**src/rtl/yl3_pkg.sv**
```systemverilog
// ============================================================================
// Module      : yl3_pkg
// Description : Shared constants, segment table and FSM encoding for the
//               YL-3 display scanner.
// Revision    : 1.0 - initial release
// ============================================================================
`default_nettype none

package yl3_pkg;

  localparam int NUM_DIGITS = 8;
  localparam int IDX_W      = 3;
  localparam int POS_LSB    = 8;
  localparam int CHAR_LSB   = 0;

  localparam logic [7:0] SEG_BLANK = 8'hFF;

  // Active-low {DP,G,F,E,D,C,B,A} for hex 0..F, DP off.
  localparam logic [7:0] SEG_TABLE [0:15] = '{
    8'hC0, 8'hF9, 8'hA4, 8'hB0, 8'h99, 8'h92, 8'h82, 8'hF8,
    8'h80, 8'h90, 8'h88, 8'h83, 8'hC6, 8'hA1, 8'h86, 8'h8E
  };

  // Cycles the scanner waits for the shifter to drop RDY before re-requesting.
  localparam logic [1:0] BUSY_TO_LAST = 2'd3;

  typedef enum logic [2:0] {
    IDLE      = 3'd0,
    FETCH     = 3'd1,
    REQ       = 3'd2,
    BUSY      = 3'd3,
    DONE_WAIT = 3'd4,
    DWELL     = 3'd5
  } state_t;

endpackage

`default_nettype wire

```
**src/rtl/yl3_seg_decode.sv**
```systemverilog
// ============================================================================
// Module      : yl3_seg_decode
// Description : Hex nibble to active-low 7-segment pattern with DP and blank.
// Revision    : 1.0 - initial release
// ============================================================================
`default_nettype none

module yl3_seg_decode
  import yl3_pkg::*;
(
  input  logic [3:0] nibble,
  input  logic       dp,
  input  logic       blank,
  output logic [7:0] seg
);

  always_comb begin
    seg = SEG_TABLE[nibble];
    if (dp) seg[7] = 1'b0;
    if (blank) seg = SEG_BLANK;
  end

endmodule

`default_nettype wire

```
**src/rtl/yl3_display_scanner.sv**
```systemverilog
// ============================================================================
// Module      : yl3_display_scanner
// Description : 8-digit frame buffer, 7-segment decode and digit multiplexer
//               feeding the YL-3 serial shifter over its EN/RDY handshake.
// Revision    : 1.0 - initial release
// ============================================================================
`default_nettype none

module yl3_display_scanner
  import yl3_pkg::*;
#(
  parameter int DWELL_CYCLES = 50000,
  parameter int CNT_W        = 16
) (
  input  logic        CLK,
  input  logic        RST_N,
  input  logic        ENABLE,
  input  logic [31:0] DIGIT_IN,
  input  logic [7:0]  DP_IN,
  input  logic [7:0]  BLANK_IN,
  input  logic        LOAD,
  input  logic        SR_RDY,
  output logic        SR_EN,
  output logic [15:0] SR_DATA,
  output logic [2:0]  DIGIT_IDX,
  output logic        FRAME_DONE
);

  state_t             r_state;
  state_t             w_next_state;
  logic               w_sr_en;
  logic [31:0]        r_digits;
  logic [7:0]         r_dp;
  logic [7:0]         r_blank;
  logic [CNT_W-1:0]   r_cnt;
  logic [1:0]         r_to_cnt;
  logic [IDX_W-1:0]   r_idx;
  logic [15:0]        r_sr_data;
  logic               r_frame_done;
  logic [7:0]         w_char;
  logic [7:0]         w_pos;

  assign w_pos = 8'b1 << r_idx;

  yl3_seg_decode u_seg_decode (
    .nibble (r_digits[{r_idx, 2'b00} +: 4]),
    .dp     (r_dp[r_idx]),
    .blank  (r_blank[r_idx]),
    .seg    (w_char)
  );

  always_ff @(posedge CLK or negedge RST_N) begin
    if (!RST_N) r_state <= IDLE;
    else        r_state <= w_next_state;
  end

  always_comb begin
    w_next_state = r_state;
    w_sr_en      = 1'b0;
    case (r_state)
      IDLE:      if (ENABLE) w_next_state = FETCH;
      FETCH:     w_next_state = REQ;
      REQ: begin
        if (SR_RDY) begin
          w_sr_en      = 1'b1;
          w_next_state = BUSY;
        end
      end
      // A shifter that never dropped RDY missed the request; ask again.
      BUSY: begin
        if (!SR_RDY)                        w_next_state = DONE_WAIT;
        else if (r_to_cnt == BUSY_TO_LAST)  w_next_state = REQ;
      end
      DONE_WAIT: if (SR_RDY) w_next_state = DWELL;
      DWELL:     if (r_cnt == '0) w_next_state = ENABLE ? FETCH : IDLE;
      default:   w_next_state = IDLE;
    endcase
  end

  always_ff @(posedge CLK or negedge RST_N) begin
    if (!RST_N) begin
      r_digits <= '0;
      r_dp     <= '0;
      r_blank  <= 8'hFF;
    end else if (LOAD) begin
      r_digits <= DIGIT_IN;
      r_dp     <= DP_IN;
      r_blank  <= BLANK_IN;
    end
  end

  always_ff @(posedge CLK or negedge RST_N) begin
    if (!RST_N) begin
      r_sr_data    <= '0;
      r_cnt        <= '0;
      r_to_cnt     <= '0;
      r_idx        <= '0;
      r_frame_done <= 1'b0;
    end else begin
      r_frame_done <= 1'b0;
      case (r_state)
        FETCH: begin
          r_sr_data[POS_LSB  +: 8] <= w_pos;
          r_sr_data[CHAR_LSB +: 8] <= w_char;
        end
        REQ:       r_to_cnt <= '0;
        BUSY:      if (SR_RDY) r_to_cnt <= r_to_cnt + 2'd1;
        DONE_WAIT: if (SR_RDY) r_cnt <= CNT_W'(DWELL_CYCLES - 1);
        DWELL: begin
          if (r_cnt != '0) begin
            r_cnt <= r_cnt - 1'b1;
          end else begin
            r_idx        <= r_idx + 1'b1;
            r_frame_done <= (r_idx == IDX_W'(NUM_DIGITS - 1));
          end
        end
        default: ;
      endcase
    end
  end

  assign SR_EN      = w_sr_en;
  assign SR_DATA    = r_sr_data;
  assign DIGIT_IDX  = r_idx;
  assign FRAME_DONE = r_frame_done;

endmodule

`default_nettype wire

```
**config.mk**
```make
export PLATFORM = asap7
export DESIGN_NAME = yl3_display_scanner
export DESIGN_NICKNAME = d
export VERILOG_FILES = /design/src/rtl/yl3_pkg.sv /design/src/rtl/yl3_seg_decode.sv /design/src/rtl/yl3_display_scanner.sv
export SDC_FILE = /design/constraint.sdc
export NUM_CORES = 1
export LEC_CHECK = 0
export BUFFER_PORTS_ARGS = -buffer_cell BUFx2_ASAP7_75t_R
export CAP_MARGIN = 20
export CORE_ASPECT_RATIO = 1.5
export CORE_MARGIN = 0.5
export CORE_UTILIZATION = 30
export CORNER = BC
export DETAILED_ROUTE_END_ITERATION = 7
export PLACE_DENSITY = 0.6
export SYNTH_ARGS = -nofsm -noshare
export SYNTH_HDL_FRONTEND = slang
export SYNTH_SLANG_ARGS = --single-unit
```
**constraint.sdc**
```tcl
# times in ps, capacitances in fF
create_clock -name CLK -period 260 [get_ports CLK]
set_clock_uncertainty 5 [all_clocks]
set_input_delay 13 -clock CLK [delete_from_list [all_inputs] [get_ports CLK]]
set_output_delay 13 -clock CLK [all_outputs]
set_load 1 [all_outputs]
```
### Word-level counts from Yosys, hierarchy flattened

Memory sizes are Yosys's and may differ from the RTL's.
Cells that the tools add are included.

* memories kept: 1
* output and inout port bits: 21
* ROM bits: 128
* word-level logic and storage cells: 67
* bits of input ports: 53
* register bits: 89

Memory list
* (no name shown): depth 16, bits a word 8, rd ports 1, clocked after memory_dff 0, write ports 0, RTL line yl3_seg_decode.sv:18 `seg = SEG_TABLE[nibble];`

* reductions and logical operators: 9
* shifts and indexed selects: 2
* $add $sub $neg: 3
* order comparisons: 2
* bitwise logic cells: 2
* equality and inequality tests: 14
* mux-type cells: 25

Operators with widths (number)
* 16-bit two-way mux: 2
* 16-bit case mux with 2 select lines: 1
* 32-bit by 6-bit variable part select with 4-bit output: 1
* 8-bit two-way mux: 3
* 3-bit two-way mux: 6
* 3-bit case mux with 6 select lines: 1
* 16-bit logical NOT: 1
* 16-bit nonzero test: 1
* 16-bit by 1-bit subtractor with 16-bit output (second input constant): 1
* 2-bit inequality test (second input constant): 6
* 3-bit == test (second input constant): 3
* 1-bit two-way mux: 8
* 1-bit by 3-bit << shifter with 8-bit output (first input constant): 1
* 1-bit binary-select mux with 3-bit select: 2
* 3-bit by 2-bit == test with 1-bit output (second input constant): 2
* 5-bit greater-or-equal comparator (second input constant): 1
* 4-bit inverter with 5-bit output: 1
* 5-bit AND reduction: 1
* 3-bit by 4-bit < comparator with 1-bit output (second input constant): 1
* 2-bit case mux with 2 select lines: 1
* 2-bit AND reduction: 2
* 2-bit nonzero test: 2
* 3-bit by 1-bit adder with 3-bit output (second input constant): 1
* 3-bit by 1-bit == test with 1-bit output (second input constant): 1
* 7 further kinds: 7

### Longest topological paths before layout

Gate-level depths: netlist (run 1).

* depth in word-level cells: 7
* gate-level depth with buffers: 9
* depth with buffers taken out: 7

### By module

From an unflattened synthesis (run 1), not the netlist that was laid out.

* cell total of the unflattened synthesis: 485
* area total of the unflattened synthesis: 70.203 um^2

Modules (own cells, without submodules)
* yl3_display_scanner: cells an instance 446, area an instance 66.426 um^2, seq. area each 33.738 um^2, instances 1
* yl3_seg_decode: cells an instance 39, area an instance 3.776 um^2, seq. area each 0.000 um^2, instances 1

### Worst setup path after synthesis (run 1)

Ideal clock, no wire load.

* path type: register to register
* start point: reg r_cnt[4]
* end point: reg r_cnt[14]
* setup time: 14.6 ps
* path slack: 23.6 ps
* data arrival time: 216.8 ps
* clock period less this slack: 236.4 ps
* stages on the path, launching flop included: 8
* data required time: 240.4 ps
* path buffers: 0
* path through: DFFASRHQNx1 -> AND4x1 -> AND5x2 -> AND3x1 -> AND3x1 -> AND2x2 -> XNOR2x2 -> OR2x2

* longest elaborated chain between the ends: 3
* elaborated cells on any way between the ends: 6
* classes of those cells: 1 x add/sub; 1 x eq/ne; 2 x mux; 2 x reduce/logical

RTL lines
* start, declared: RTL line yl3_display_scanner.sv:35 `logic [CNT_W-1:0] r_cnt;`
* start signal, assigned: RTL line yl3_display_scanner.sv:108 `DONE_WAIT: if (SR_RDY) r_cnt <= CNT_W'(DWELL_CYCLES - 1);`
* start signal, assigned: RTL line yl3_display_scanner.sv:111 `r_cnt <= r_cnt - 1'b1;`
* 16-bit by 1-bit subtractor with 16-bit output or 16-bit nonzero test (tied branches): RTL line yl3_display_scanner.sv:111, yl3_display_scanner.sv:110
* 16-bit two-way mux or 2-bit inequality test (tied branches)
* 16-bit case mux with 2 select lines or 3-bit AND reduction (tied branches)

Parallel ways exist; a longest one is shown, timed or not. The select of a mux whose other input is x is not followed.
A chain may end at the register's enable or synchronous reset.

### Worst setup path after layout (run 1)

* start point: reg r_idx[2] (netlist: DIGIT_IDX[2])
* end point: reg r_sr_data[0] (netlist: SR_DATA[0])

* longest elaborated chain between the ends: 6
* elaborated cells on any way between the ends: 8
* classes of those cells: 1 x shift; 5 x mux; 1 x bitwise; 1 x memory

RTL lines
* start, declared: RTL line yl3_display_scanner.sv:37 `logic [IDX_W-1:0] r_idx;`
* start signal, assigned: RTL line yl3_display_scanner.sv:113 `r_idx <= r_idx + 1'b1;`
* 32-bit by 6-bit variable part select with 4-bit output: RTL line yl3_display_scanner.sv:46 `.nibble (r_digits[{r_idx, 2'b00} +: 4]),`
* 4-bit inverter with 5-bit output (implied by the code): RTL line yl3_seg_decode.sv:18
* memory 16 x 8 bit
* 8-bit two-way mux (implied by the code) (2 in a row): RTL line yl3_seg_decode.sv:18
* 8-bit two-way mux *: RTL line yl3_seg_decode.sv:20 `if (blank) seg = SEG_BLANK;`
* end signal, assigned by index: RTL line yl3_display_scanner.sv:103 `r_sr_data[POS_LSB +: 8] <= w_pos;`
* end signal, assigned by index: RTL line yl3_display_scanner.sv:104 `r_sr_data[CHAR_LSB +: 8] <= w_char;`
* end, declared: RTL line yl3_display_scanner.sv:38 `logic [15:0] r_sr_data;`

Every way passes the cells marked *; elsewhere a longest branch is shown, timed or not. The select of a mux whose other input is x is not followed.

==> impl_metrics.yaml, run 1 <==
status:
  outcome: "finished, final reports clean"
power:
  ir_worst_vdd_v: 0.004791
  power_leakage_nw: 47.44
  pwr_density_cell_nw_per_um2: 15530
drt:
  finalWirelength_mm: 1.516
  drt_pass1_iterations: 3
  drt-initial-drc-count: 110
  drc: 0
  ant_nets: 0
  dr_total_vias: 5461
  vias_per_cell: 5.910
  routedWlPerCell_um: 1.641
setup_path:
  cp_slowest_cell: "DFFASRHQNx1"
  crit_arrival_ps: 296
  regToRegSetupSlack_ps: 6
  reg2reg_to: "SR_DATA[0]"
  end_kind: "flip-flop"
  crit_buf_inv: 3
  critPathMaxFanout: 12
  start_kind: "flip-flop"
  crit_type: "reg -> reg"
  slowest_delay_ps: 49
  worst_r2r_startpoint: "DIGIT_IDX[2]"
  worst_path_dominant_cell_family: "simple AND/OR/NAND/NOR gates"
  required_ps: 302
  crit_chain: "BUFx6f -> INVx3 -> BUFx3 -> AND4x1 -> AOI221x1 -> NAND2x1 -> XNOR2x2 -> OA211x2 -> OA22x2"
  ff2ff_path_depth: 9
die:
  fp.dieW_um: 13.39
  initial_utilization: 0.3057
  die_height_um: 19.59
  design.die.area_um2: 262.3
  io_pins: 74
  rows: 68
  fp.coreArea_um2: 226.0
clock_network:
  numCtsBuffers: 9
  clock_sinks: 89
  cts.reportedPaths.clkPinSlew_ps: 25
  cts_tree: "built"
  cts-resized-gates: 0
  clk_latency_ps: 51
  max-clock-path-buffers: 2
  cts_root_buffer: "BUFx4"
  h-tree-depth: 3
logic_synthesis:
  syn_inst: 467
  ys_ff_latch: 89
  yosysWarnings: 1
  ys_async_sr_fraction: 1.000
  yosysSeqAreaShare: 0.4882
  synth_area_um2: 69.11
  synth_ff_type: "DFFASRHQNx1"
  synth.distinct_cells: 41
  syn_area_per_cell_um2: 0.1480
timing:
  min_period_over_period: 0.9785
  relSlewSlack: 0.6874
  setup_violations: 0
  rsz0062_at_grt: "false"
  tightest_slew_ps: 100.0
  hold_viol_final: 0
  max_freq_ghz: 3.931
  tns_ps: 0
  whs_ps: 1.227
  finalMaxSlewViolations: 0
  min_period_ps: 254.4
cells_and_area:
  mostFrequentLayoutCell: "BUFx2"
  drive_gt1_frac: 0.4467
  final_cell_mix: "BUFx2 (219), DFFASRHQNx1 (89), TIEHIx1 (89), AO21x1 (75), NOR2x1 (47)"
  antenna_cells: 0
  area_growth_pct: 37.83
  finalNetCount: 836
  postLayoutCellArea_um2: 95.25
  fin_util: 0.4214
grt:
  grt_max_degree: 39
  grt_use_total: 0.07213
  grt_pass1_vias: 5246
  grt_pass1_wl_mm: 2.443
  grt_overflow: 0
min_path:
  hp-class: "in -> reg"
  holdPathEnd: "r_blank[6]"
  min_path_cells: 5
  worstHoldStart: "BLANK_IN[6]"
placed_design:
  placed_area_um2: 82.10
  routabilityCongestion: 0.5434
  dp_hpwl_mm: 1.106
  portBuffers: 73
run:
  cap_violations: 0
==> worst max path at each step <==
stage                       startpoint    endpoint  slack [ps]  depth (start not counted)
after floorplan               r_cnt[4]   r_cnt[14]          24                          7
after global placement    DIGIT_IDX[1]  SR_DATA[4]           8                          8
after detailed placement  DIGIT_IDX[1]  SR_DATA[4]           4                          8
after CTS                 DIGIT_IDX[2]  SR_DATA[0]           8                          9
after global routing      DIGIT_IDX[2]  SR_DATA[0]         0.2                          9
final                     DIGIT_IDX[2]  SR_DATA[0]           6                          9
==> logic make-up after synthesis <==
kind of cell	Yosys count	synth area share
AND/OR/NAND/NOR	168	0.2266
AO/OA/AOI/OAI	130	0.1943
flip-flops	89	0.4882
buffers and inverters	67	0.06287
XOR/XNOR	11	0.02553
adder cells (fa/ha/maj)	1	0.001899
other	1	0.0006329
==> flip-flops by register name, indices dropped and copies added, names as in the netlist <==
register,cells
r_state,3
r_to_cnt,2
DIGIT_IDX,3
r_cnt,16
r_dp,8
SR_DATA,16
r_blank,8
r_digits,32
FRAME_DONE,1
==> per-layer routing <==
metal	up-vias	routed length (um)	track usage
M1	2127	-	-
M2	3073	574	0.1541
M3	213	829	0.1596
M4	48	68	0.01386
M5	0	44	0.02097
M6	0	0	0
M7	-	0	0
==> tightest hold or removal path, cell delays in order <==
cell,delay [ps]
BUFx2,10
BUFx2,12
BUFx2,12
AND2x2,13
AO21x1,12
==> cells in the mapped netlist (9+ instances only) <==
cell / n / share of area
AND2x2: 39 / 0.049
AND4x1: 10 / 0.015
OA21x2: 12 / 0.018
OA211x2: 13 / 0.022
AND3x1: 24 / 0.030
NAND2x1: 19 / 0.024
NOR2x1: 47 / 0.059
BUFx2: 18 / 0.019
OR3x1: 11 / 0.014
AOI21x1: 9 / 0.015
INVx1: 38 / 0.024
DFFASRHQNx1: 89 / 0.49
AO21x1: 75 / 0.095
==> what timing repair did <==
item,in CTS,in global routing
setup buffers,2,0
hold endpoints to repair,76,3
setup endpoints to repair,1,0
hold buffers,143,3
==> through the flow <==
step,cells,power (mW),worst slack [ps]
after floorplan,555,1.001,23.58
after global placement,760,1.112,8.144
after detailed placement,760,1.121,4.081
after CTS,921,1.483,8.300
after global routing,924,1.530,0.1619
final,924,1.480,5.590
==> report_power, final <==
part	leakage (nW)	internal, mW	switching [mW]
clock network	1.27	0.106	0.210
logic	35.9	0.296	0.262
registers	10.2	0.537	0.0677
total	47.4	0.940	0.540
==> cell type report <==
type                            instances  area, um2
Clock inverter                          7      1.356
Tie cell                               89      3.893
Timing Repair Buffer                  243      18.53
Tap cell                              136      3.966
Inverter                               41      1.866
Fill cell                            1127      130.8
Sequential cell                        89      33.74
Multi-Input combinational cell        310      30.98
Clock buffer                            9     0.9185
(Power assumes the default switching activity.)
==> run 2: changes to the inputs <==
HOLD_SLACK_MARGIN = 6.0   (was not set)
PLACE_DENSITY = 0.62   (was 0.6)
clock period = 230 ps   (was 260 ps; I/O delays follow)
==> impl_metrics.yaml, run 2 (synthesized netlist as in run 1, its figures left out) <==
placed_design:
  portBuffers: 73
  routabilityCongestion: 0.5390
  dp_hpwl_mm: 1.131
  place_ws_ps: -5.401
grt:
  grt_overflow: 0
  grt_pass1_vias: 5675
  grt_use_total: 0.07647
  grt_pass1_wl_mm: 2.572
  grt_max_degree: 40
cells_and_area:
  top_register: "r_digits"
  finalNetCount: 912
  area_growth_pct: 47.28
  largest_register_ff_count: 32
  final_cell_mix: "BUFx2 (267), DFFASRHQNx1 (89), TIEHIx1 (89), AO21x1 (75), NOR2x1 (47)"
  drive_gt1_frac: 0.5012
  mostFrequentLayoutCell: "BUFx2"
  antenna_cells: 0
clock_network:
  clk_latency_ps: 52
  cts_tree: "built"
  cts.reportedPaths.clkPinSlew_ps: 26
  clock_sinks: 89
  cts_root_buffer: "BUFx4"
  numCtsBuffers: 9
  h-tree-depth: 3
  max-clock-path-buffers: 2
die:
  fp.coreArea_um2: 226.0
  design.die.area_um2: 262.3
  rows: 68
  die_height_um: 19.59
  initial_utilization: 0.3057
  io_pins: 74
  fp.dieW_um: 13.39
setup_path:
  path_common_cell: "AND2x4"
  crit_buf_inv: 1
  end_kind: "flip-flop"
  crit_type: "reg -> reg"
  cp_slowest_cell: "DFFASRHQNx1"
  crit_arrival_ps: 273
  start_kind: "flip-flop"
  slowest_delay_ps: 55
  crit_chain: "BUFx6f -> AND2x4 -> AND2x4 -> AO221x2 -> OR3x2 -> OR4x1 -> OA211x2 -> AOI21x1"
  worst_path_dominant_cell_family: "simple AND/OR/NAND/NOR gates"
  required_ps: 264
  critPathMaxFanout: 5
power:
  power.total_mw: 1.729
  power_leakage_nw: 53.17
  ir_worst_vdd_v: 0.004802
  pwr_density_cell_nw_per_um2: 16990
timing:
  layout_setup_ws_ps: -8.749
  rsz0062_at_grt: "true"
  max_freq_ghz: 4.189
  tightest_slew_ps: 100.2
  finalMaxSlewViolations: 0
  relSlewSlack: 0.6870
  whs_ps: 5.774
  min_period_ps: 238.7
  min_period_over_period: 1.038
  tns_ps: -36.22
  hold_viol_final: 0
  setup_violations: 6
min_path:
  hp-class: "in -> async"
drt:
  top_layer: "M5"
  ant_nets: 0
  vias_per_cell: 5.819
  dr_wl_m4_um: 77
  dr_total_vias: 5819
  drt-initial-drc-count: 101
  m3_length_um: 931
  routedWlPerCell_um: 1.633
  finalWirelength_mm: 1.633
  m2Wirelength_um: 560
  drc: 0
  drt_pass1_iterations: 2
status:
  outcome: "complete, but fails checks"
  failed_checks: "negative setup slack"
run:
  cap_violations: 0
==> run 2: final cells by class <==
cell class,count,area (um2)
multi-input combinational,310,31.41
inverter,41,1.910
clock inverter,7,1.356
tie,89,3.893
tap,136,3.966
timing repair buffer,319,24.60
sequential,89,33.74
clock buffer,9,0.9185
fill,1082,124.3
==> run 2: what timing repair did <==
item / 4_1_cts / 5_1_grt
hold buffers: 161 / 33
pin swaps: 3 / 10
endpoints found under the hold margin: 90 / 33
endpoints found under the setup margin: 6 / 9
cloned: 1 / 0
setup buffers: 2 / 3
resized for setup: 11 / 6
==> run 2: worst register-to-register path, stage delays in order (launching register included) <==
cell and delay [ps]:
DFFASRHQNx1 55, BUFx6f 22, AND2x4 16, AND2x4 14, AO221x2 26, OR3x2 29
OR4x1 24, OA211x2 28, AOI21x1 9
==> run 2: path summary, 6_finish.rpt <==
path,cells past startpoint,slack [ps],endpoint,from
max in group asynchronous,5,153,r_blank[3],RST_N
setup reg to reg,8,-9,SR_DATA[2],DIGIT_IDX[1]
hold reg to reg,1,33,SR_DATA[11],SR_DATA[11]
setup / recovery,8,-9,SR_DATA[2],DIGIT_IDX[1]
min in group CLK,4,11,r_cnt[14],SR_RDY
hold / removal,5,6,r_blank[4],RST_N
==> run 2: metal layers <==
| layer | GRT usage | vias up |
|---|---|---|
| M7 | 0 | - |
| M6 | 0 | 0 |
| M5 | 0.02547 | 0 |
| M4 | 0.01219 | 63 |
| M3 | 0.1792 | 262 |
| M2 | 0.1503 | 3216 |
| M1 | - | 2278 |
==> run 2: metrics by stage <==
stage                       util  instances  area, um2
after detailed placement  0.3730        784      84.32
after global placement    0.3730        784      84.32
after global routing      0.4503       1000      101.8
after CTS                 0.4380        964      99.01
final                     0.4503       1000      101.8
after floorplan                -        555      73.02
==> run 2: where the power goes <==
group / internal [mW] / switching (mW)
sequential: 0.607 / 0.0719
combinational: 0.374 / 0.318
clock: 0.120 / 0.238
total: 1.10 / 0.628
==> run 3: changes to the inputs <==
SYNTH_HIERARCHICAL = 1   (was not set)
SYNTH_MINIMUM_KEEP_SIZE = 0   (was not set)
==> impl_metrics.yaml, run 3 <==
status:
  outcome: "complete, but fails checks"
  failed_checks: "negative setup slack"
power:
  p_int_mw: 1.096
  seqPwrFrac: 0.384
  pwr_density_cell_nw_per_um2: 16280
  power_leakage_nw: 55.02
  p_comb_frac: 0.406
  switching_share: 0.3525
  pwr-share-clk: 0.210
  power.switching_uw: 596.5
  ir_worst_vdd_v: 0.004242
  power.total_mw: 1.692
cells_and_area:
  mostFrequentLayoutCell: "BUFx2"
  largest_register_ff_count: 32
  top_register: "r_digits"
  area_growth_pct: 48.06
  antenna_cells: 0
  drive_gt1_frac: 0.5050
  final_cell_mix: "BUFx2 (274), AO21x1 (91), DFFASRHQNx1 (89), TIEHIx1 (89), NOR2x1 (59)"
  fillers: 1191
  fin_util: 0.4492
  finalNetCount: 943
timing:
  setup_violations: 8
  tightest_slew_ps: 98.63
  hold_viol_final: 0
  relSlewSlack: 0.6918
  rsz0062_at_grt: "true"
  finalMaxSlewViolations: 0
  max_freq_ghz: 3.637
  min_period_over_period: 1.196
  whs_ps: 6.033
  min_period_ps: 275.0
  layout_setup_ws_ps: -44.97
die:
  die_height_um: 19.74
  design.die.area_um2: 266.2
  fp.coreArea_um2: 231.4
  initial_utilization: 0.3034
  io_pins: 74
  rows: 69
  fp.dieW_um: 13.49
setup_path:
  cp_slowest_cell: "DFFASRHQNx1"
  start_kind: "flip-flop"
  crit_arrival_ps: 307
  critPathMaxFanout: 8
  required_ps: 262
  slowest_delay_ps: 53
  crit_type: "reg -> reg"
  crit_chain: "BUFx6f -> AND2x4 -> AO21x1 -> OA22x2 -> OA211x2 -> NOR2x1 -> BUFx6f -> INVx4 -> OR4x2 -> NAND2x1 -> AO21x2 -> AND2x2 -> AO21x1"
  end_kind: "flip-flop"
logic_synthesis:
  ys_async_sr_fraction: 1.000
  synth.distinct_cells: 36
  yosys.area.top_type: "DFFASRHQNx1"
  ys_ff_latch: 89
  synth_ff_type: "DFFASRHQNx1"
  syn_inst: 485
  synth_area_um2: 70.20
  yosysTopAreaCellShare: 0.4806
  yosysWarnings: 33
  synth_common_cells: "AO21x1 (91), DFFASRHQNx1 (89), NOR2x1 (59), INVx1 (37), AND2x2 (28)"
  yosysSeqAreaShare: 0.4806
  syn_area_per_cell_um2: 0.1447
  synth_most_common_cell: "AO21x1"
  yosys-top-cells-area: "DFFASRHQNx1 (48%), AO21x1 (11%), NOR2x1 (7.4%), AND2x2 (3.5%), OA211x2 (2.3%)"
grt:
  grt_pass1_wl_mm: 2.478
  grt_use_total: 0.07223
  grt_overflow: 0
  grt_pass1_vias: 5477
  grt_max_degree: 70
placed_design:
  portBuffers: 73
  dp_hpwl_mm: 1.083
  routabilityCongestion: 0.5307
  place_ws_ps: -45.30
clock_network:
  h-tree-depth: 3
  clock_sinks: 89
  numCtsBuffers: 9
  cts_tree: "built"
  cts_root_buffer: "BUFx4"
  cts.reportedPaths.clkPinSlew_ps: 21
  clk_latency_ps: 49
  max-clock-path-buffers: 2
drt:
  drc: 0
  drt-initial-drc-count: 46
  m3_length_um: 862
  ant_nets: 0
  vias_per_cell: 5.654
  routedWlPerCell_um: 1.519
  drt_pass1_iterations: 3
  dr_wl_m4_um: 81
  finalWirelength_mm: 1.569
  dr_total_vias: 5841
  m2Wirelength_um: 594
min_path:
  hp-class: "in -> async"
run:
  cap_violations: 0
## run 3: critical path: cells and delay by family, from the launching register on
| kind | cells | cell delay (ps) |
|---|---|---|
| flops | 1 | 53 |
| compound gates | 5 | 82 |
| buf+inv | 3 | 43 |
| simple gates | 5 | 76 |
## run 3: area by class of cell
class / count / area, um2 / area share
Clock buffer: 11 / 1.225 / 0.01178
Clock inverter: 5 / 0.4520 / 0.004348
Inverter: 43 / 2.041 / 0.01964
Multi-Input combinational cell: 321 / 31.96 / 0.3075
Sequential cell: 89 / 33.74 / 0.3246
Tap cell: 138 / 4.024 / 0.03872
Tie cell: 89 / 3.893 / 0.03745
Timing Repair Buffer: 337 / 26.61 / 0.2560
## run 3: cells by family (layout without fill, tap and decap cells)
logic type,count (synthesis),count (layout),synth area share
AOI/OAI and AO/OA,167,167,0.2465
and+or+nand+nor,148,149,0.1907
DFF,89,89,0.4806
buffers and inverters,75,396,0.07061
xor gates and xnor gates,4,4,0.009138
adders and majority gates,1,1,0.001869
other,1,89,0.0006231
## run 3: path summary, 6_finish.rpt
check	from	end	slack [ps]	cells after the start
worst max-delay path	DIGIT_IDX[1]	SR_DATA[6]	-45	13
worst min-delay path	RST_N	SR_DATA[4]	6	5
worst max register to register	DIGIT_IDX[1]	SR_DATA[6]	-45	13
worst min register to register	SR_DATA[14]	SR_DATA[14]	34	1
max in group asynchronous	RST_N	r_blank[6]	162	5
min in group CLK	ENABLE	r_state[0]	10	5
## run 3: what timing repair did
action / in CTS / in global routing
endpoints found under the setup margin: 8 / 8
gates cloned: 1 / 1
gates resized for setup: 3 / 11
hold endpoints to repair: 76 / 33
pin swaps: 2 / 7
setup buffers: 1 / 2
hold buffers: 167 / 33
## run 3: metal layers
metal  GRT usage  vias up  share of wire
M7             0        -              0
M6             0        0              0
M5       0.02029        0          0.019
M4       0.01589       45          0.052
M3        0.1595      214           0.55
M2        0.1538     3207           0.38
M1             -     2375              -
## run 3: power by group through the flow
stage          Combinational, mW  Sequential, mW  Clock, mW
5_1_grt                    0.720           0.656      0.376
2_1_floorplan              0.472           0.652          0
3_3_place_gp               0.589           0.665          0
3_5_place_dp               0.591           0.664          0
4_1_cts                    0.671           0.651      0.361
6_report                   0.687           0.650      0.355
## run 3: through the flow
| step | std cells | TNS [ps] | instance area (um2) |
|---|---|---|---|
| final | 1033 | -290.2 | 103.9 |
| after global routing | 1033 | -337.7 | 103.9 |
| after CTS | 997 | -295.3 | 100.8 |
| after detailed placement | 812 | -289.9 | 86.65 |
| after global placement | 812 | -278.8 | 86.65 |
| after floorplan | 573 | -223.0 | 74.14 |
